## config.mk

```make
export PLATFORM = asap7
export DESIGN_NAME = addr_link_arbiter_flat
export DESIGN_NICKNAME = d
export VERILOG_FILES = /design/src/rtl/addr_link_arbiter_pkg.sv /design/src/rtl/addr_link_arbiter_if.sv /design/src/rtl/addr_link_arbiter_rr_pick.sv /design/src/rtl/addr_link_arbiter.sv /design/src/flat_wrapper.sv
export SDC_FILE = /design/constraint.sdc
export NUM_CORES = 1
export LEC_CHECK = 0
export BUFFER_PORTS_ARGS = -buffer_cell BUFx2_ASAP7_75t_R
export CORE_MARGIN = 2
export CORE_UTILIZATION = 49
export CORNER = BC
export DETAILED_ROUTE_END_ITERATION = 7
export PLACE_DENSITY = 0.93
export SLEW_MARGIN = 20
export SYNTH_ARGS = -nofsm -noshare
export SYNTH_HDL_FRONTEND = slang
export SYNTH_SLANG_ARGS = --single-unit
export TNS_END_PERCENT = 10
```

## constraint.sdc

```tcl
# times in ps, capacitances in fF
create_clock -name clk -period 260 [get_ports clk]
set_clock_uncertainty 5 [all_clocks]
set_input_delay 26 -clock clk [delete_from_list [all_inputs] [get_ports clk]]
set_output_delay 26 -clock clk [all_outputs]
set_load 1 [all_outputs]
```

## src/rtl/addr_link_arbiter_pkg.sv

```systemverilog
// addr_link_arbiter_pkg: shared state encoding, link geometry defaults and helpers for the address-link arbiter.
package addr_link_arbiter_pkg;
  typedef enum logic [1:0] {ARB_IDLE, ARB_SEND, ARB_GAP} arb_state_t;
  localparam int MEM_ADDR_SIZE = 32;
  localparam int BANDWIDTH_WRITE_ADDRESS = 8;
  localparam int DEF_TIMEOUT_SLACK = 4;
  function automatic int ceil_div(input int a, input int b);
    return (a + b - 1) / b;
  endfunction
endpackage

```

## src/rtl/addr_link_arbiter_if.sv

```systemverilog
// addr_link_arbiter_if: requester and address-sender signals of the shared write-address link.
interface addr_link_arbiter_if #(
  parameter int NUM_REQ = 4,
  parameter int ADDR_W = 32
);
  localparam int GID_W = $clog2(NUM_REQ);
  logic [NUM_REQ-1:0] req;
  logic [NUM_REQ*ADDR_W-1:0] addr_in;
  logic [NUM_REQ-1:0] ack;
  logic err;
  logic busy;
  logic [GID_W-1:0] grant_id;
  logic snd_send;
  logic [ADDR_W-1:0] snd_addr;
  logic snd_done;
  modport slave (input req, addr_in, snd_done, output ack, err, busy, grant_id, snd_send, snd_addr);
  modport master (output req, addr_in, snd_done, input ack, err, busy, grant_id, snd_send, snd_addr);
endinterface

```

## src/rtl/addr_link_arbiter_rr_pick.sv

```systemverilog
// addr_link_arbiter_rr_pick: combinational round-robin picker, first set request after ptr with wrap.
module addr_link_arbiter_rr_pick #(
  parameter int N = 4,
  parameter int GID_W = $clog2(N)
) (
  input  logic [N-1:0]     req,
  input  logic [GID_W-1:0] ptr,
  output logic             valid,
  output logic [GID_W-1:0] winner
);
  // Scan farthest to nearest so the closest candidate after ptr overwrites the rest.
  always_comb begin
    valid = |req;
    winner = ptr;
    for (int k = N; k >= 1; k--)
      if (req[(int'(ptr) + k) % N]) winner = GID_W'((int'(ptr) + k) % N);
  end
endmodule

```

## src/rtl/addr_link_arbiter.sv

```systemverilog
// addr_link_arbiter: round-robin owner of the serial write-address link with send gap and done watchdog.
module addr_link_arbiter
  import addr_link_arbiter_pkg::*;
#(
  parameter int NUM_REQ = 4,
  parameter int ADDR_W = MEM_ADDR_SIZE,
  parameter int BUS_W = BANDWIDTH_WRITE_ADDRESS,
  parameter int TIMEOUT_SLACK = DEF_TIMEOUT_SLACK
) (
  input logic clk,
  input logic reset,
  addr_link_arbiter_if.slave bus
);
  localparam int BEATS = ceil_div(ADDR_W, BUS_W);
  localparam int TIMEOUT = BEATS + 1 + TIMEOUT_SLACK;
  localparam int GID_W = $clog2(NUM_REQ);
  localparam int TW = $clog2(TIMEOUT + 1);
  arb_state_t state;
  logic [GID_W-1:0] ptr;
  logic [GID_W-1:0] winner;
  logic valid;
  logic [TW-1:0] timer;
  addr_link_arbiter_rr_pick #(.N(NUM_REQ), .GID_W(GID_W)) u_pick (
    .req(bus.req),
    .ptr(ptr),
    .valid(valid),
    .winner(winner)
  );
  always_ff @(posedge clk or posedge reset) begin
    if (reset) begin
      state <= ARB_IDLE;
      ptr <= GID_W'(NUM_REQ - 1);
      timer <= '0;
      bus.ack <= '0;
      bus.err <= 1'b0;
      bus.busy <= 1'b0;
      bus.snd_send <= 1'b0;
      bus.snd_addr <= '0;
      bus.grant_id <= '0;
    end else begin
      bus.ack <= '0;
      bus.err <= 1'b0;
      case (state)
        ARB_IDLE: if (valid) begin
          state <= ARB_SEND;
          bus.busy <= 1'b1;
          bus.snd_send <= 1'b1;
          bus.grant_id <= winner;
          bus.snd_addr <= bus.addr_in[winner*ADDR_W +: ADDR_W];
          ptr <= winner;
          timer <= TW'(1);
        end
        ARB_SEND: begin
          timer <= timer + 1'b1;
          // done takes precedence over a simultaneous watchdog expiry
          if (bus.snd_done || timer == TW'(TIMEOUT)) begin
            state <= ARB_GAP;
            bus.snd_send <= 1'b0;
            bus.ack <= bus.snd_done ? NUM_REQ'(1) << bus.grant_id : '0;
            bus.err <= !bus.snd_done;
          end
        end
        ARB_GAP: begin
          state <= ARB_IDLE;
          bus.busy <= 1'b0;
        end
        default: state <= ARB_IDLE;
      endcase
    end
  end
endmodule
```

## src/flat_wrapper.sv

```systemverilog
// flat-port wrapper written by rule: the top's interface ports become plain ports
module addr_link_arbiter_flat import addr_link_arbiter_pkg::*;
#(
  parameter int NUM_REQ = 4,
  parameter int ADDR_W = MEM_ADDR_SIZE,
  parameter int BUS_W = BANDWIDTH_WRITE_ADDRESS,
  parameter int TIMEOUT_SLACK = DEF_TIMEOUT_SLACK
)
  (clk, reset, bus_req, bus_addr_in, bus_snd_done, bus_ack, bus_err, bus_busy, bus_grant_id, bus_snd_send, bus_snd_addr);
  addr_link_arbiter_if #(.NUM_REQ(NUM_REQ), .ADDR_W(ADDR_W)) bus_i ();
  input logic clk;
  input logic reset;
  input wire logic [$bits(bus_i.req)-1:0] bus_req;
  input wire logic [$bits(bus_i.addr_in)-1:0] bus_addr_in;
  input wire logic [$bits(bus_i.snd_done)-1:0] bus_snd_done;
  output wire logic [$bits(bus_i.ack)-1:0] bus_ack;
  output wire logic [$bits(bus_i.err)-1:0] bus_err;
  output wire logic [$bits(bus_i.busy)-1:0] bus_busy;
  output wire logic [$bits(bus_i.grant_id)-1:0] bus_grant_id;
  output wire logic [$bits(bus_i.snd_send)-1:0] bus_snd_send;
  output wire logic [$bits(bus_i.snd_addr)-1:0] bus_snd_addr;
  assign bus_i.req = bus_req;
  assign bus_i.addr_in = bus_addr_in;
  assign bus_i.snd_done = bus_snd_done;
  assign bus_ack = bus_i.ack;
  assign bus_err = bus_i.err;
  assign bus_busy = bus_i.busy;
  assign bus_grant_id = bus_i.grant_id;
  assign bus_snd_send = bus_i.snd_send;
  assign bus_snd_addr = bus_i.snd_addr;
  addr_link_arbiter #(.NUM_REQ(NUM_REQ), .ADDR_W(ADDR_W), .BUS_W(BUS_W), .TIMEOUT_SLACK(TIMEOUT_SLACK)) u_core (.clk(clk), .reset(reset), .bus(bus_i));
endmodule
```

## asap7_excerpts/config.mk

```make
# Some lines of asap7/config.mk
# A value set with ?= is a default, which the design's own settings replace.
export DONT_USE_CELLS          = *x1p*_ASAP7* *xp*_ASAP7*
export DONT_USE_CELLS          += SDF* ICG*
export IO_PLACER_H             ?= M4
export IO_PLACER_V             ?= M5
export MIN_ROUTING_LAYER       ?= M2
export MIN_CLK_ROUTING_LAYER   ?= M4
export MAX_ROUTING_LAYER       ?= M7
```

## asap7_excerpts/tech.lef

```lef
# Some lines of asap7/lef/asap7_tech_1x_201209.lef
LAYER M1
  TYPE ROUTING ;
  DIRECTION VERTICAL ;
  PITCH 0.036 ;
  WIDTH 0.018 ;
END M1
LAYER M2
  TYPE ROUTING ;
  DIRECTION HORIZONTAL ;
  WIDTH 0.018 ;
  PITCH 0.045 0.036 ;
END M2
LAYER M3
  TYPE ROUTING ;
  DIRECTION VERTICAL ;
  PITCH 0.036 ;
  WIDTH 0.018 ;
END M3
LAYER M4
  TYPE ROUTING ;
  DIRECTION HORIZONTAL ;
  PITCH 0.048 ;
  WIDTH 0.024 ;
END M4
LAYER M5
  TYPE ROUTING ;
  DIRECTION VERTICAL ;
  PITCH 0.048 ;
  WIDTH 0.024 ;
END M5
LAYER M6
  TYPE ROUTING ;
  DIRECTION HORIZONTAL ;
  PITCH 0.064 ;
  WIDTH 0.032 ;
END M6
LAYER M7
  TYPE ROUTING ;
  DIRECTION VERTICAL ;
  PITCH 0.064 ;
  WIDTH 0.032 ;
  TYPE ROUTING ;
  DIRECTION VERTICAL ;
END M7
# Some lines of asap7/lef/asap7sc7p5t_28_R_1x_220121a.lef
SITE asap7sc7p5t
  CLASS CORE ;
  SIZE 0.054 BY 0.270 ;
END asap7sc7p5t
```

## asap7_excerpts/setRC.tcl

```tcl
# Some lines of asap7/setRC.tcl
# kohm/um and fF/um, for estimates until the routed wires are extracted.
set_layer_rc -layer M2 -resistance 4.62311E-02 -capacitance 1.84542E-01
set_layer_rc -layer M3 -resistance 3.63251E-02 -capacitance 1.53955E-01
set_layer_rc -layer M4 -resistance 2.03083E-02 -capacitance 1.89434E-01
set_layer_rc -layer M5 -resistance 1.93005E-02 -capacitance 1.71593E-01
set_layer_rc -layer M6 -resistance 1.18619E-02 -capacitance 1.76146E-01
set_layer_rc -layer M7 -resistance 1.25311E-02 -capacitance 1.47030E-01
set_wire_rc -signal -resistance 3.23151E-02 -capacitance 1.73323E-01
set_wire_rc -clock -resistance 5.13971E-02 -capacitance 1.44549E-01
```

## asap7_excerpts/cells.lib

```liberty
/* Excerpt of the cell library that the flow read, with its values unchanged. It holds, for a
   selection of cell families, the type with the most instances after synthesis (run 1). It also
   covers part of the worst setup path after synthesis (run 1). Delay tables are given for some arcs
   of that path, cut to the rows and columns near its slews and loads. Where several tables fit an
   arc's edges, the slowest sets its delay; tables that set no delay on this path are left out. All
   files have the units and conditions of the first. Other cells, attributes and tables are omitted.
   */
/* asap7/lib/NLDM/asap7sc7p5t_INVBUF_RVT_FF_nldm_220122.lib.gz */
library (asap7sc7p5t_INVBUF_RVT_FF_nldm_211120) {
  delay_model : table_lookup;
  capacitive_load_unit (1,ff);
  leakage_power_unit : "1pW";
  time_unit : "1ps";
  voltage_unit : "1V";
  input_threshold_pct_fall : 50;
  input_threshold_pct_rise : 50;
  nom_temperature : 0;
  nom_voltage : 0.77;
  output_threshold_pct_fall : 50;
  output_threshold_pct_rise : 50;
  slew_lower_threshold_pct_fall : 10;
  slew_lower_threshold_pct_rise : 10;
  slew_upper_threshold_pct_fall : 90;
  slew_upper_threshold_pct_rise : 90;
  operating_conditions (PVT_0P77V_0C) {
    process : 1;
    temperature : 0;
    voltage : 0.77;
  }
  lu_table_template (delay_template_7x7_x1) {
    variable_1 : input_net_transition;
    variable_2 : total_output_net_capacitance;
  }
  cell (BUFx6f_ASAP7_75t_R) {
    area : 0.1458;
    pin (Y) {
      direction : output;
      function : "A";
      max_capacitance : 184.32;
      timing () {
        related_pin : "A";
        timing_sense : positive_unate;
        timing_type : combinational;
        cell_fall (delay_template_7x7_x1) {
          index_1 ("10, 20, 40");
          index_2 ("2.88, 5.76, 11.52");
          values ( \
            "13.3651, 14.9841, 17.745", \
            "16.4406, 18.0847, 20.795", \
            "20.8547, 22.59, 25.426" \
          );
        }
      }
    }
    pin (A) {
      direction : input;
      capacitance : 1.33316;
    }
  }
  cell (INVx1_ASAP7_75t_R) {
    area : 0.04374;
    leakage_power () {
      value : 32.6162;
    }
    pin (Y) {
      direction : output;
      function : "!A";
      max_capacitance : 46.08;
    }
    pin (A) {
      direction : input;
      capacitance : 0.683716;
    }
  }
}
/* asap7/lib/NLDM/asap7sc7p5t_OA_RVT_FF_nldm_211120.lib.gz */
library (asap7sc7p5t_OA_RVT_FF_nldm_211120) {
  lu_table_template (delay_template_7x7_x1) {
    variable_1 : input_net_transition;
    variable_2 : total_output_net_capacitance;
  }
  cell (OA211x2_ASAP7_75t_R) {
    area : 0.11664;
    pin (Y) {
      direction : output;
      function : "(A1 * B * C) + (A2 * B * C)";
      max_capacitance : 92.16;
      timing () {
        related_pin : "B";
        timing_sense : positive_unate;
        timing_type : combinational;
        when : "(A1 * A2 * C)";
        cell_fall (delay_template_7x7_x1) {
          index_1 ("5, 10, 20");
          index_2 ("1.44, 2.88");
          values ( \
            "25.5709, 28.4498", \
            "27.1545, 30.0301", \
            "30.2822, 33.1619" \
          );
        }
      }
    }
    pin (A1) {
      direction : input;
      capacitance : 0.541166;
    }
    pin (A2) {
      direction : input;
      capacitance : 0.570419;
    }
    pin (B) {
      direction : input;
      capacitance : 0.437017;
    }
    pin (C) {
      direction : input;
      capacitance : 0.447261;
    }
  }
}
/* asap7/lib/NLDM/asap7sc7p5t_SIMPLE_RVT_FF_nldm_211120.lib.gz */
library (asap7sc7p5t_SIMPLE_RVT_FF_nldm_250407) {
  lu_table_template (delay_template_7x7) {
    variable_1 : input_net_transition;
    variable_2 : total_output_net_capacitance;
  }
  cell (AND2x2_ASAP7_75t_R) {
    area : 0.08748;
    cell_leakage_power : 91.3895;
    leakage_power () {
      value : 91.3895;
    }
    pin (Y) {
      direction : output;
      function : "(A * B)";
      max_capacitance : 92.16;
      timing () {
        related_pin : "A";
        timing_sense : positive_unate;
        timing_type : combinational;
        cell_fall (delay_template_7x7) {
          index_1 ("5, 10");
          index_2 ("1.44, 2.88");
          values ( \
            "14.7889, 17.0451", \
            "16.4898, 18.7461" \
          );
        }
      }
    }
    pin (A) {
      direction : input;
      capacitance : 0.565527;
    }
    pin (B) {
      direction : input;
      capacitance : 0.577011;
    }
  }
  cell (OR3x2_ASAP7_75t_R) {
    area : 0.10206;
    pin (Y) {
      direction : output;
      function : "(A) + (B) + (C)";
      max_capacitance : 92.16;
      timing () {
        related_pin : "C";
        timing_sense : positive_unate;
        timing_type : combinational;
        cell_fall (delay_template_7x7) {
          index_1 ("10, 20, 40");
          index_2 ("2.88, 5.76, 11.52, 23.04");
          values ( \
            "28.2422, 32.9567, 40.8896, 55.0685", \
            "29.9376, 34.6591, 42.5824, 56.7753", \
            "32.9546, 37.7433, 45.7129, 59.8987" \
          );
        }
      }
    }
    pin (A) {
      direction : input;
      capacitance : 0.654571;
    }
    pin (B) {
      direction : input;
      capacitance : 0.613134;
    }
    pin (C) {
      direction : input;
      capacitance : 0.643408;
    }
  }
}
/* asap7/lib/NLDM/asap7sc7p5t_SEQ_RVT_FF_nldm_220123.lib */
library (asap7sc7p5t_SEQ_RVT_FF_nldm_220123) {
  cell (DFFASRHQNx1_ASAP7_75t_R) {
    area : 0.37908;
    leakage_power () {
      value : 190.671;
    }
    pin (QN) {
      direction : output;
      function : "IQN";
      max_capacitance : 46.08;
    }
    pin (CLK) {
      direction : input;
      capacitance : 0.503152;
    }
    pin (D) {
      direction : input;
      capacitance : 0.623429;
    }
    pin (RESETN) {
      direction : input;
      capacitance : 0.802909;
    }
    pin (SETN) {
      direction : input;
      capacitance : 1.16446;
    }
    ff (IQN,IQNN) {
      clear : "!SETN";
      clocked_on : "CLK";
      next_state : "!D";
      preset : "!RESETN";
    }
  }
}
```

### Word level (Yosys, flattened, before mapping)

Cells that the tools add are included.

* flip-flop bits (word level): 49
* input bits: 135
* output and inout port bits: 41
* logic and storage cells: 74

* $add $sub $neg: 5
* order comparisons: 4
* eq/ne operators: 5
* shifts and indexed selects: 2
* mux-type cells: 30
* bitwise gates (word level): 4
* reductions and logical operators: 15

Operator list (count)
* $shiftx A128 B8 Y32: 1
* $lt A3 B4 Y1 const B: 4
* $mux W4: 4
* $mux W1: 12
* $mux W2: 6
* $bmux W1 S2: 4
* $pmux W4 S2: 1
* $reduce_and A2 Y1: 4
* $reduce_or A2 Y1: 4
* $add A2 B1 Y2 const B: 2
* $add A2 B2 Y2 const B: 2
* $add A4 B1 Y4 const B: 1
* $and A1 B1 Y1 const A: 4
* $eq A4 B4 Y1 const B: 1
* $pmux W1 S2: 2
* $pmux W2 S2: 1
* $reduce_bool A2 Y1: 2
* $reduce_or A4 Y1: 1
* $shl A1 B2 Y4 const A: 1
* $reduce_and A3 Y1: 1
* $eq A2 B1 Y1 const B: 1
* $eq A2 B2 Y1 const B: 1
* $logic_not A2 Y1: 1
* $ne A2 B1 Y1 const B: 1
* other kinds (3): 3

### Logic depth before layout (Yosys ltp)

Gate-level depths: netlist (run 1).

* depth in word-level cells: 11
* gate-level depth with buffers: 8
* depth with buffers taken out: 5

### By module

A second synthesis (run 1) with hierarchy kept.

* cells, all modules: 342
* area, all modules: 45.519 µm²

Modules (own cells, without submodules)
* addr_link_arbiter: instances 1, cells each 327, area an instance 44.119 µm², sequential area each 18.575 µm²
* addr_link_arbiter_rr_pick: instances 1, cells each 15, area an instance 1.400 µm², sequential area each 0.000 µm²

### Worst setup path after synthesis (run 1)

OpenSTA, ideal clock, no wires.

* kind: flip-flop to flip-flop
* from: register u_core.ptr[1]
* to: register u_core.bus.snd_addr[0] (netlist name)
* library setup time: 5.9 ps
* arrival: 192.7 ps
* required time: 249.1 ps
* slack: 56.4 ps
* cell stages (with the launch flop): 8
* buffers on the path: 2
* clock period less this slack: 203.6 ps
* cells stage by stage: DFFASRHQNx1 BUFx6f AND2x2 AO32x1 OR3x2 BUFx6f AO221x1 OA211x2

* cells in the longest elaborated chain, start to end: 9
* elaborated cells between the ends (all ways): 21
* those cells by class: add/sub: 4; shift: 1; mux: 16

Ends and longest elaborated chain
* start: declaration: line addr_link_arbiter.sv:19 `logic [GID_W-1:0] ptr;`
* start signal: assignment: line addr_link_arbiter.sv:32 `ptr <= GID_W'(NUM_REQ - 1);`
* start signal: assignment: line addr_link_arbiter.sv:50 `ptr <= winner;`
* $add A2 B1 Y2: line addr_link_arbiter_rr_pick.sv:16 `if (req[(int'(ptr) + k) % N]) winner = GID_W'((int'(ptr) + k) % N);`
* $bmux W1 S2: line addr_link_arbiter_rr_pick.sv:16
* $mux W1 (implied by the code) (2 in series): line addr_link_arbiter_rr_pick.sv:16
* $mux W2 (3 in series): line addr_link_arbiter_rr_pick.sv:16
* $mux W2 *: line addr_link_arbiter_rr_pick.sv:16
* $shiftx A128 B8 Y32 *: line addr_link_arbiter.sv:49 `bus.snd_addr <= bus.addr_in[winner*ADDR_W +: ADDR_W];`

Mark *: on every way between the ends. The rest lies on a longest branch, timed or not. The select of a mux whose other input is x is not followed.
A chain may end at the register's enable or synchronous reset.

### Worst setup path in the final report (run 1)

* from: register u_core.ptr[1]
* to: register u_core.bus.snd_addr[1] (netlist name)

* cells in the longest elaborated chain, start to end: 9
* elaborated cells between the ends (all ways): 21
* those cells by class: add/sub: 4; shift: 1; mux: 16

Ends and longest elaborated chain (line)
* $add A2 B1 Y2: addr_link_arbiter_rr_pick.sv:16
* $bmux W1 S2: addr_link_arbiter_rr_pick.sv:16
* $mux W1 (implied by the code) (2 in series): addr_link_arbiter_rr_pick.sv:16
* $mux W2 (3 in series): addr_link_arbiter_rr_pick.sv:16
* $mux W2 *: addr_link_arbiter_rr_pick.sv:16
* $shiftx A128 B8 Y32 *: addr_link_arbiter.sv:49

Marks and branches as above.

### Cells and area after synthesis (run 1), for the excerpt's cell types

Cells by type
* AND2x2: count 69, area 6.036 µm²
* INVx1: count 53, area 2.318 µm²
* DFFASRHQNx1: count 49, area 18.575 µm²
* OA211x2: count 32, area 3.732 µm²
* BUFx6f: count 7, area 1.021 µm²
* OR3x2: count 1, area 0.102 µm²
* other types (22): count 161, area 16.680 µm²
* total: count 372, area 48.464 µm²

### Slew, load and delay along the worst setup path after synthesis (run 1)

OpenSTA, ideal clock, no wires.

* kind: flip-flop to flip-flop
* launch clock arrival: 0.0 ps

Arcs
* DFFASRHQNx1: pins CLK -> QN, transitions rise -> fall, slew at the input 0.0 ps, output load 1.33 fF, arc delay 38.3 ps, output arrival 38.3 ps
* BUFx6f: pins A -> Y, transitions fall -> fall, slew at the input 18.3 ps, output load 6.32 fF, arc delay 17.8 ps, output arrival 56.1 ps
* AND2x2: pins A -> Y, transitions fall -> fall, slew at the input 9.1 ps, output load 0.44 fF, arc delay 14.6 ps, output arrival 70.7 ps
* AO32x1: pins B2 -> Y, transitions fall -> fall, slew at the input 4.9 ps, output load 1.72 fF, arc delay 24.2 ps, output arrival 94.9 ps
* OR3x2: pins C -> Y, transitions fall -> fall, slew at the input 13.5 ps, output load 6.13 fF, arc delay 34.0 ps, output arrival 129.0 ps
* BUFx6f: pins A -> Y, transitions fall -> fall, slew at the input 21.9 ps, output load 5.38 fF, arc delay 18.3 ps, output arrival 147.3 ps
* AO221x1: pins C -> Y, transitions fall -> fall, slew at the input 8.4 ps, output load 0.43 fF, arc delay 20.7 ps, output arrival 168.0 ps
* OA211x2: pins B -> Y, transitions fall -> fall, slew at the input 7.4 ps, output load 0.62 fF, arc delay 24.7 ps, output arrival 192.7 ps

* arrival: 192.7 ps
* required time: 249.1 ps
* slack: 56.4 ps

==> out/summary.txt, run 1 <==
first-pass GRT wire length: 2.14 mm
RSZ-0062 raised after global routing: no
FF-to-FF Start: u_core.ptr[1]
num ports: 176
hold path startpoint: bus_snd_done
crit path from: u_core.ptr[1]
largest net degree at the start of global routing: 45
largest cells by area after synthesis: DFFASRHQNx1 38%, AND2x2 12%, AO221x1 9.9%
outcome: finished clean
mean area per synthesized cell: 0.130 µm²
Net Sw Power: 756 µW
share of cells above drive strength 1: 0.515
cell area after synthesis: 48.5 µm²
worst setup path class: register to register
Max-cap violations: 0
most frequent cells in the layout: 181 x BUFx2, 69 x AND2x2, 53 x INVx1
Die Width: 13.9 µm
FF/Latch Area: 18.6 µm²
CP endpoint kind: register
filler cell count: 516
commonest non-fill, non-tap cell in the layout: BUFx2
CP Max Fanout: 34
adder-cell share of the synthesized area: 0
leakage power: 0.0339 µW
count of non-filler cells in the finished layout: 660
Seq/Total Area, Yosys: 0.383
Area growth syn-to-layout: 33.7%
Overflow after GRT: 0
# placed instances: 651
Post-CTS Setup Bufs: 0
Yosys warning total: 1
num rows: 36
DR iter-0 viols: 128
max-slew violation count: 0
die area: 194 µm²
final hold violations: 0
Die H: 13.9 µm
post-route cell area: 64.8 µm²
Worst setup SP type: register
M3 WL post-DR: 580 µm
combinational family with the most area after synthesis: compound AO/OA/AOI/OAI gates
total wire length: 1.41 mm
Max-slew headroom: 0.537
core area: 96.1 µm²
Cells after Synth: 372
Yosys top cell area share: 0.383
clock sinks: 49
Routability Congestion: 0.562
Routed WL per cell: 2.14 µm
dominant cell type by area after synthesis: DFFASRHQNx1
post_cts resized: 0
multi-input logic area: 24.8 µm²
vias in the first global route: 4134
post-synthesis compound-gate area fraction: 0.279
WL M4: 261 µm
Synth cell types: 28
# setup viols final: 0
Vias/cell: 6.66
htree depth: 2
Clock power frac: 0.075
Switching Share: 0.395
CTS Buf Count: 5
Fmax: 4.00 GHz
HP Class: input port to register
Power Density: 29500 mW/mm²
critical path data required time: 295 ps
Max stage delay on crit path: 67 ps
clock tree buffer depth: 2
Clock Latency Late Sink: 42 ps
Placed Area: 64.0 µm²
placed wire-length estimate: 1.15 mm
TritonCTS clock tree: built
Tot GR Track Use: 0.0847
M2 Wirelength: 452 µm
DR vias: 4393
logic gate share of total power: 0.606
nets@finish: 722
setup TNS: 0 ps
ant diodes: 0
post-synthesis simple-gate area fraction: 0.233
Worst IR Drop VDD: 8170 µV
measured slew at the worst slew-check pin: 148 ps
worst path cell trace: AND2x2 > AO32x1 > OR3x2 > AO221x1 > OA211x2
register share of total power: 0.319
Clock Tree Root: BUFx2
fin crit share: 0.961
xor/xnor share of the synthesized area: 0
FF+latch count, synth: 49
Tmin final: 250 ps
Clk pin slew, worst setup/hold paths: 33 ps
Initial Util: 0.505
IO Port Bufs: 175
CP max stage cell: DFFASRHQNx1
antenna-violating nets left: 0
arrival time worst endpoint: 285 ps
drt pass-1 iters: 4
DRC: 0
Pint: 1160 µW
power by group through the flow:
stage / Clock, µW / Sequential (µW) / Combinational (µW)
2_1_floorplan: 0 / 585 / 983
3_5_place_dp: 0 / 621 / 1160
4_1_cts: 145 / 612 / 1170
5_1_grt: 153 / 621 / 1220
3_3_place_gp: 0 / 616 / 1150
6_report: 143 / 611 / 1160
registers in the layout, summed over array words and instances, names as in the netlist:
name and cells:
u_core.bus.busy 1, u_core.bus.grant_id 2, u_core.bus.err 1, u_core.state 2, u_core.bus.snd_send 1, u_core.bus.ack 4, u_core.ptr 2, u_core.timer 4
u_core.bus.snd_addr 32
layout make-up:
class,count,area share
timing repair buffer,189,0.218
clock buffer,6,0.00833
tap,72,0.0324
clock inverter,2,0.00248
multi-input combinational,240,0.383
inverter,53,0.0358
tie,49,0.0331
sequential,49,0.287
routing by layer:
layer,track usage,vias up
M1,-,1657
M2,0.171,2228
M3,0.149,406
M4,0.0606,100
M5,0.0403,2
M6,0,0
M7,0,-
final timing paths:
| path | endpoint | slack [ps] | cells past startpoint |
|---|---|---|---|
| min in group asynchronous | u_core.timer[2] | 7 | 2 |
| min reg2reg | u_core.bus.busy | 34 | 1 |
| max reg2reg | u_core.bus.snd_addr[1] | 10 | 5 |
| min | u_core.bus.ack[3] | 4 | 3 |
| max | u_core.bus.snd_addr[1] | 10 | 5 |
| max in group asynchronous | u_core.bus.snd_addr[20] | 168 | 3 |
critical path, delay by kind of cell, from the launching register on:
family,cells,cell delay [ps]
AO/OA/AOI/OAI,3,85
flip-flops,1,67
AND/OR/NAND/NOR,2,80
repair_timing:
item | in CTS | in global routing
endpoints found under the setup margin | 0 | 0
hold buffers | 1 | 0
hold endpoints to repair | 6 | 0
cell usage after synthesis:
| cell type | n |
|---|---|
| AND3x1 | 5 |
| OR3x1 | 4 |
| AOI221x1 | 1 |
| NOR2x1 | 1 |
| OAI22x1 | 1 |
| BUFx2 | 18 |
| OA21x2 | 1 |
| BUFx6f | 7 |
| OR4x1 | 2 |
| OR3x2 | 1 |
| NAND3x2 | 1 |
| AOI22x1 | 2 |
| INVx1 | 53 |
| AND2x4 | 1 |
| AOI21x1 | 4 |
| AO32x1 | 1 |
| DFFASRHQNx1 | 49 |
| OA211x2 | 32 |
| AO21x1 | 35 |
| TIEHIx1 | 1 |
| BUFx3 | 3 |
| OAI21x1 | 4 |
| AO21x2 | 1 |
| AO221x1 | 33 |
| AND2x2 | 69 |
| NAND2x1 | 36 |
| BUFx4f | 1 |
| AND4x1 | 5 |
logic make-up (layout without fill, tap and decap cells):
group | Yosys count | count (layout)
AND/OR/NAND/NOR | 125 | 125
AO/OA/AOI/OAI | 115 | 115
flip-flops | 49 | 49
buffers and inverters | 82 | 250
other | 1 | 49
metrics by stage:
stage               hold WS, ps  setup slack (ps)  power [µW]   util
finish                     4.25              10.2        1910  0.675
global route               2.06              7.31        1990  0.675
floorplan                  21.0              56.4        1570      -
detailed placement         34.8              20.7        1790  0.667
CTS                        3.57              17.6        1920  0.675
global placement           34.2              25.2        1760  0.667
(Power assumes the default switching activity.)
==> run 2, diff against run 1 <==
--- a/config.mk
+++ b/config.mk
@@ -7,10 +7,11 @@
 export LEC_CHECK = 0
 export BUFFER_PORTS_ARGS = -buffer_cell BUFx2_ASAP7_75t_R
 export CORE_MARGIN = 2
-export CORE_UTILIZATION = 49
+export CORE_UTILIZATION = 50
 export CORNER = BC
+export CTS_BUF_LIST = BUFx4_ASAP7_75t_R BUFx8_ASAP7_75t_R
 export DETAILED_ROUTE_END_ITERATION = 7
-export PLACE_DENSITY = 0.93
+export PLACE_DENSITY = 0.94
 export SLEW_MARGIN = 20
 export SYNTH_ARGS = -nofsm -noshare
 export SYNTH_HDL_FRONTEND = slang
==> run 2 against run 1 <==
Compared with the run above:
- via count is 0.52% higher
- total power hardly changed
- largest cell class unchanged
- worst setup slack gained 5.7 ps
- combinational power hardly changed
==> out/summary.txt, run 2 (synthesis gave the netlist of run 1 again) <==
share of cells above drive strength 1: 0.514 (-0.000826)
logic gate share of total power: 0.603 (-0.003)
Layout Utilization: 0.700 (+0.0250)
largest registers: u_core.bus.snd_addr: 32 flops, u_core.bus.ack: 4 flops, u_core.timer: 4 flops
Fmax: 4.10 GHz (+2.3%)
Switching Share: 0.392 (-0.00264)
Max stage delay on crit path: 64 ps (-3 ps)
die area: 192 µm² (-1.4%)
measured slew at the worst slew-check pin: 123 ps (-25.6 ps)
Overflow after GRT: 0 (unchanged)
DR iter-0 viols: 104 (-19%)
register share of total power: 0.320 (about the same)
Max-slew headroom: 0.617 (+0.0799)
largest net degree at the start of global routing: 43 (-4.4%)
IO Port Bufs: 175 (unchanged)
drt pass-1 iters: 4 (unchanged)
M2 Wirelength: 418 µm (-7.5%)
post-route cell area: 64.6 µm² (-0.27%)
top sig layer: M5
count of non-filler cells in the finished layout: 657 (-0.45%)
RSZ-0062 raised after global routing: no
placed wire-length estimate: 1.17 mm (+2.0%)
Post-CTS Setup Bufs: 0 (unchanged)
Placed Area: 63.8 µm² (-0.32%)
Vias/cell: 6.72 (+0.98%)
critical path data required time: 294 ps (about the same)
Max-cap violations: 0 (unchanged)
num rows: 35 (-2.8%)
max-slew violation count: 0 (unchanged)
Clock Latency Late Sink: 43 ps (about the same)
Net Sw Power: 751 µW (-0.61%)
most frequent cells in the layout: 176 x BUFx2, 69 x AND2x2, 53 x INVx1
max FFs per register: 32 (unchanged)
Die H: 13.8 µm (-0.72%)
ant diodes: 0 (unchanged)
CP endpoint kind: register
Clock Tree Root: BUFx4
first-pass GRT wire length: 2.20 mm (+2.8%)
fin crit share: 0.939 (-0.0220)
Clk pin slew, worst setup/hold paths: 20 ps (-13 ps)
clock tree buffer depth: 2 (unchanged)
CP max stage cell: DFFASRHQNx1
M3 WL post-DR: 607 µm (+4.7%)
outcome: finished clean
setup TNS: 0 ps (unchanged)
# placed instances: 648 (-0.46%)
Die Width: 13.8 µm (-0.72%)
arrival time worst endpoint: 278 ps (-7 ps)
Pint: 1160 µW (+0.50%)
# setup viols final: 0 (unchanged)
Biggest register: u_core.bus.snd_addr
vias in the first global route: 4247 (+2.7%)
commonest non-fill, non-tap cell in the layout: BUFx2
WL M4: 273 µm (+4.6%)
HP Class: input port to asynchronous set/reset pin
Clock power frac: 0.077 (+0.002)
worst path cell trace: AND2x2 > AO32x1 > OR3x2 > AO221x1 > OA211x2
Initial Util: 0.525 (+0.0202)
Worst setup SP type: register
crit path from: u_core.ptr[1]
DRC: 0 (unchanged)
antenna-violating nets left: 0 (unchanged)
nets@finish: 721 (-0.14%)
FF-to-FF Start: u_core.ptr[1]
Routed WL per cell: 2.18 µm (+2.1%)
total power: 1910 µW (about the same)
Routability Congestion: 0.585 (+4.1%)
CTS Buf Count: 5 (unchanged)
Power Density: 29600 mW/mm² (+0.33%)
num ports: 176 (unchanged)
Tot GR Track Use: 0.0883 (+0.00364)
worst setup path class: register to register
leakage power: 0.0338 µW (-0.28%)
total wire length: 1.43 mm (+1.6%)
CP Max Fanout: 34 (unchanged)
core area: 92.4 µm² (-3.8%)
TritonCTS clock tree: built
Worst IR Drop VDD: 9090 µV (+11%)
clock sinks: 49 (unchanged)
Area growth syn-to-layout: 33.3%
Tmin final: 244 ps (-5.71 ps)
final hold violations: 0 (unchanged)
htree depth: 2 (unchanged)
DR vias: 4416 (+0.52%)
run 2: cell types whose count changed in the layout (fill, tap and decap cells not counted), sizes merged:
cell	delta
BUF	-1
run 2: worst max-delay path: cells and delay by family (launching register included):
family             cells  cell delay, ps
AOI/OAI and AO/OA      3              84
and+or+nand+nor        2              81
DFF                    1              64
run 2: path summary, 6_finish.rpt:
| check | to | slack (ps) | cells after the start |
|---|---|---|---|
| setup / recovery | u_core.bus.snd_addr[11] | 16 | 5 |
| hold / removal | u_core.bus.snd_addr[31] | 4 | 2 |
| setup reg to reg | u_core.bus.snd_addr[11] | 16 | 5 |
| hold reg to reg | u_core.bus.snd_send | 36 | 1 |
| max in group asynchronous | u_core.bus.snd_addr[27] | 178 | 3 |
| min in group clk | u_core.bus.ack[3] | 4 | 3 |
run 2: power by group through the flow:
stage               combinational, µW  clock [µW]  sequential, µW
global route                     1210         157             623
CTS                              1160         149             614
global placement                 1140           0             617
detailed placement               1150           0             622
finish                           1150         147             613
floorplan                         983           0             585
run 2: routing by layer:
metal / global-route usage / vias to the layer above
M1: - / 1655
M2: 0.163 / 2222
M3: 0.162 / 430
M4: 0.0639 / 109
M5: 0.0503 / 0
M6: 0 / 0
M7: 0 / -
run 2: area by class of cell:
class / count / area [µm²]
fill: 499 / 27.7
clock buffer: 6 / 0.612
multi-input combinational: 240 / 24.8
tap: 70 / 2.04
sequential: 49 / 18.6
tie: 49 / 2.14
timing repair buffer: 188 / 14.0
clock inverter: 2 / 0.117
inverter: 53 / 2.32
run 2: per-stage QoR:
step	hold WS (ps)	worst slack, ps
after floorplan	21.0	56.4
after CTS	4.04	19.3
after global routing	2.46	11.5
final	4.28	15.9
after detailed placement	35.4	22.7
after global placement	34.4	27.4
run 2: timing repair:
item	in CTS	in global routing
resized for setup	0	0
endpoints found under the hold margin	6	0
hold buffers	1	0
==> run 3, diff against run 2 <==
--- a/config.mk
+++ b/config.mk
@@ -5,13 +5,14 @@
 export SDC_FILE = /design/constraint.sdc
 export NUM_CORES = 1
 export LEC_CHECK = 0
-export BUFFER_PORTS_ARGS = -buffer_cell BUFx2_ASAP7_75t_R
 export CORE_MARGIN = 2
 export CORE_UTILIZATION = 50
 export CORNER = BC
 export CTS_BUF_LIST = BUFx4_ASAP7_75t_R BUFx8_ASAP7_75t_R
 export DETAILED_ROUTE_END_ITERATION = 7
-export PLACE_DENSITY = 0.94
+export DONT_BUFFER_PORTS = 1
+export PLACE_DENSITY = 0.78
+export SKIP_CTS_REPAIR_TIMING = 1
 export SLEW_MARGIN = 20
 export SYNTH_ARGS = -nofsm -noshare
 export SYNTH_HDL_FRONTEND = slang
==> run 3 against run 2 <==
Compared with the run above:
- the run now ends with hold timing, setup timing unresolved
- count of clock-buffer cells in the layout down 1
- clock power about the same
- sequential share of layout area up 3.8 points
- final area down 12%
- register-to-register slack worse by 21 ps
- fmax down 8.0%
- non-clock buffer count down 106
==> out/summary.txt, run 3 (synthesis gave the netlist of run 1 again) <==
outcome: finished with violations
violated checks: hold timing, setup timing
placed wire-length estimate: 1.05 mm (-9.8%)
CP endpoint kind: register
drt pass-1 iters: 4 (unchanged)
Tot GR Track Use: 0.0788 (-0.00954)
die area: 192 µm² (unchanged)
Worst setup SP type: register
Worst IR Drop VDD: 10000 µV (+10%)
Biggest register: u_core.bus.snd_addr
largest net degree at the start of global routing: 55 (+28%)
commonest non-fill, non-tap cell in the layout: AND2x2
vias in the first global route: 3436 (-19%)
clock sinks: 49 (unchanged)
TritonCTS clock tree: built
num ports: 176 (unchanged)
Max-slew headroom: 0.592 (-0.0243)
M4 layer usage reported by global route: 0.0698 (+0.00592)
setup TNS: -33.2 ps (-33.2 ps)
IO Port Bufs: 0 (-100%)
largest registers: u_core.bus.snd_addr: 32 flops, u_core.bus.ack: 4 flops, u_core.timer: 4 flops
filler cell count: 507 (+1.6%)
Die Width: 13.8 µm (unchanged)
Layout Utilization: 0.617 (-0.0822)
Clock Tree Root: BUFx4
measured slew at the worst slew-check pin: 130 ps (+7.77 ps)
Clk pin slew, worst setup/hold paths: 22 ps (+2 ps)
Placed Area: 51.4 µm² (-20%)
num rows: 35 (unchanged)
DR vias: 3950 (-11%)
worst hold slack: -1.57 ps (-5.85 ps)
RSZ-0062 raised after global routing: no
most frequent cells in the layout: 69 x AND2x2, 68 x BUFx2, 53 x INVx1
worst setup path class: register to register
leakage power: 0.0294 µW (-13%)
multi-input logic area: 24.8 µm² (unchanged)
Vias/cell: 7.17 (+6.7%)
Routability Congestion: 0.564 (-3.7%)
max FFs per register: 32 (unchanged)
# setup viols final: 10 (+10)
clock tree buffer depth: 2 (unchanged)
Final WS setup: -5.28 ps (-21.2 ps)
ant diodes: 0 (unchanged)
arrival time worst endpoint: 301 ps (+23 ps)
share of cells above drive strength 1: 0.407 (-0.107)
CTS Buf Count: 5 (unchanged)
total wire length: 1.37 mm (-4.5%)
pre-CTS WS: 28.8 ps (+6.10 ps)
GR peak layer: M2
first-pass GRT wire length: 1.93 mm (-12%)
Max-cap violations: 0 (unchanged)
CP Max Fanout: 54 (+59%)
post-route cell area: 57.0 µm² (-12%)
Area growth syn-to-layout: 17.7%
M3 usage: 0.126 (-0.0361)
Fmax: 3.77 GHz (-8.0%)
DR iter-0 viols: 142 (+37%)
DRC: 0 (unchanged)
final hold violations: 10 (+10)
HP Class: input port to asynchronous set/reset pin
Power Density: 34500 mW/mm² (+16%)
fin crit share: 1.02 (+0.0816)
Clock Latency Late Sink: 43 ps (about the same)
antenna-violating nets left: 0 (unchanged)
Die H: 13.8 µm (unchanged)
Routed WL per cell: 2.48 µm (+14%)
Tmin final: 265 ps (+21.2 ps)
critical path data required time: 295 ps (+2 ps)
M2 Use GR: 0.148 (-0.0149)
Initial Util: 0.525 (unchanged)
max-slew violation count: 0 (unchanged)
htree depth: 2 (unchanged)
core area: 92.4 µm² (unchanged)
Overflow after GRT: 0 (unchanged)
nets@finish: 615 (-15%)
FF/Latch Area: 18.6 µm² (unchanged)
-- run 3: routing by layer --
layer,vias up,part of all wire,wire [µm]
M7,-,0,0
M6,2,0,0
M5,4,0.10,141
M4,105,0.20,267
M3,415,0.40,547
M2,1981,0.30,411
M1,1443,-,-
-- run 3: final cells by class --
cell class	count	area share
multi-input combinational	240	0.435
sequential	49	0.326
timing repair buffer	82	0.113
inverter	53	0.0407
tie	49	0.0376
tap	70	0.0358
clock buffer	5	0.00895
clock inverter	3	0.00358
-- run 3: worst max-delay path, cell delays in order, from the launching register on --
cell and delay (ps):
DFFASRHQNx1 64, AND2x4 25, AO21x2 21, AO221x1 25
BUFx6f 19, AO221x1 32, OA211x2 25, BUFx2 14
-- run 3: per-stage QoR --
step | power [µW] | cells
final | 1960 | 551
after global routing | 2040 | 551
after CTS | 1770 | 483
after detailed placement | 1630 | 475
after global placement | 1620 | 475
after floorplan | 1570 | 420
-- run 3: worst paths after layout --
kind	endpoint	slack, ps	depth (start not counted)	start
max in group asynchronous	u_core.bus.snd_addr[28]	190	3	reset
min reg2reg	u_core.bus.snd_send	35	1	u_core.bus.snd_send
max	u_core.bus.snd_addr[1]	-5	7	u_core.ptr[1]
min in group clk	u_core.bus.ack[3]	5	3	bus_snd_done
min	u_core.bus.snd_addr[9]	-2	2	reset
max reg2reg	u_core.bus.snd_addr[1]	-5	7	u_core.ptr[1]
-- run 3: power breakdown --
group	leakage [µW]	switching, µW	internal (µW)	total [µW]
Sequential	0.00582	125	486	611
Combinational	0.0230	547	659	1210
Clock	0.000511	94.7	52.0	147
Total	0.0294	767	1200	1960
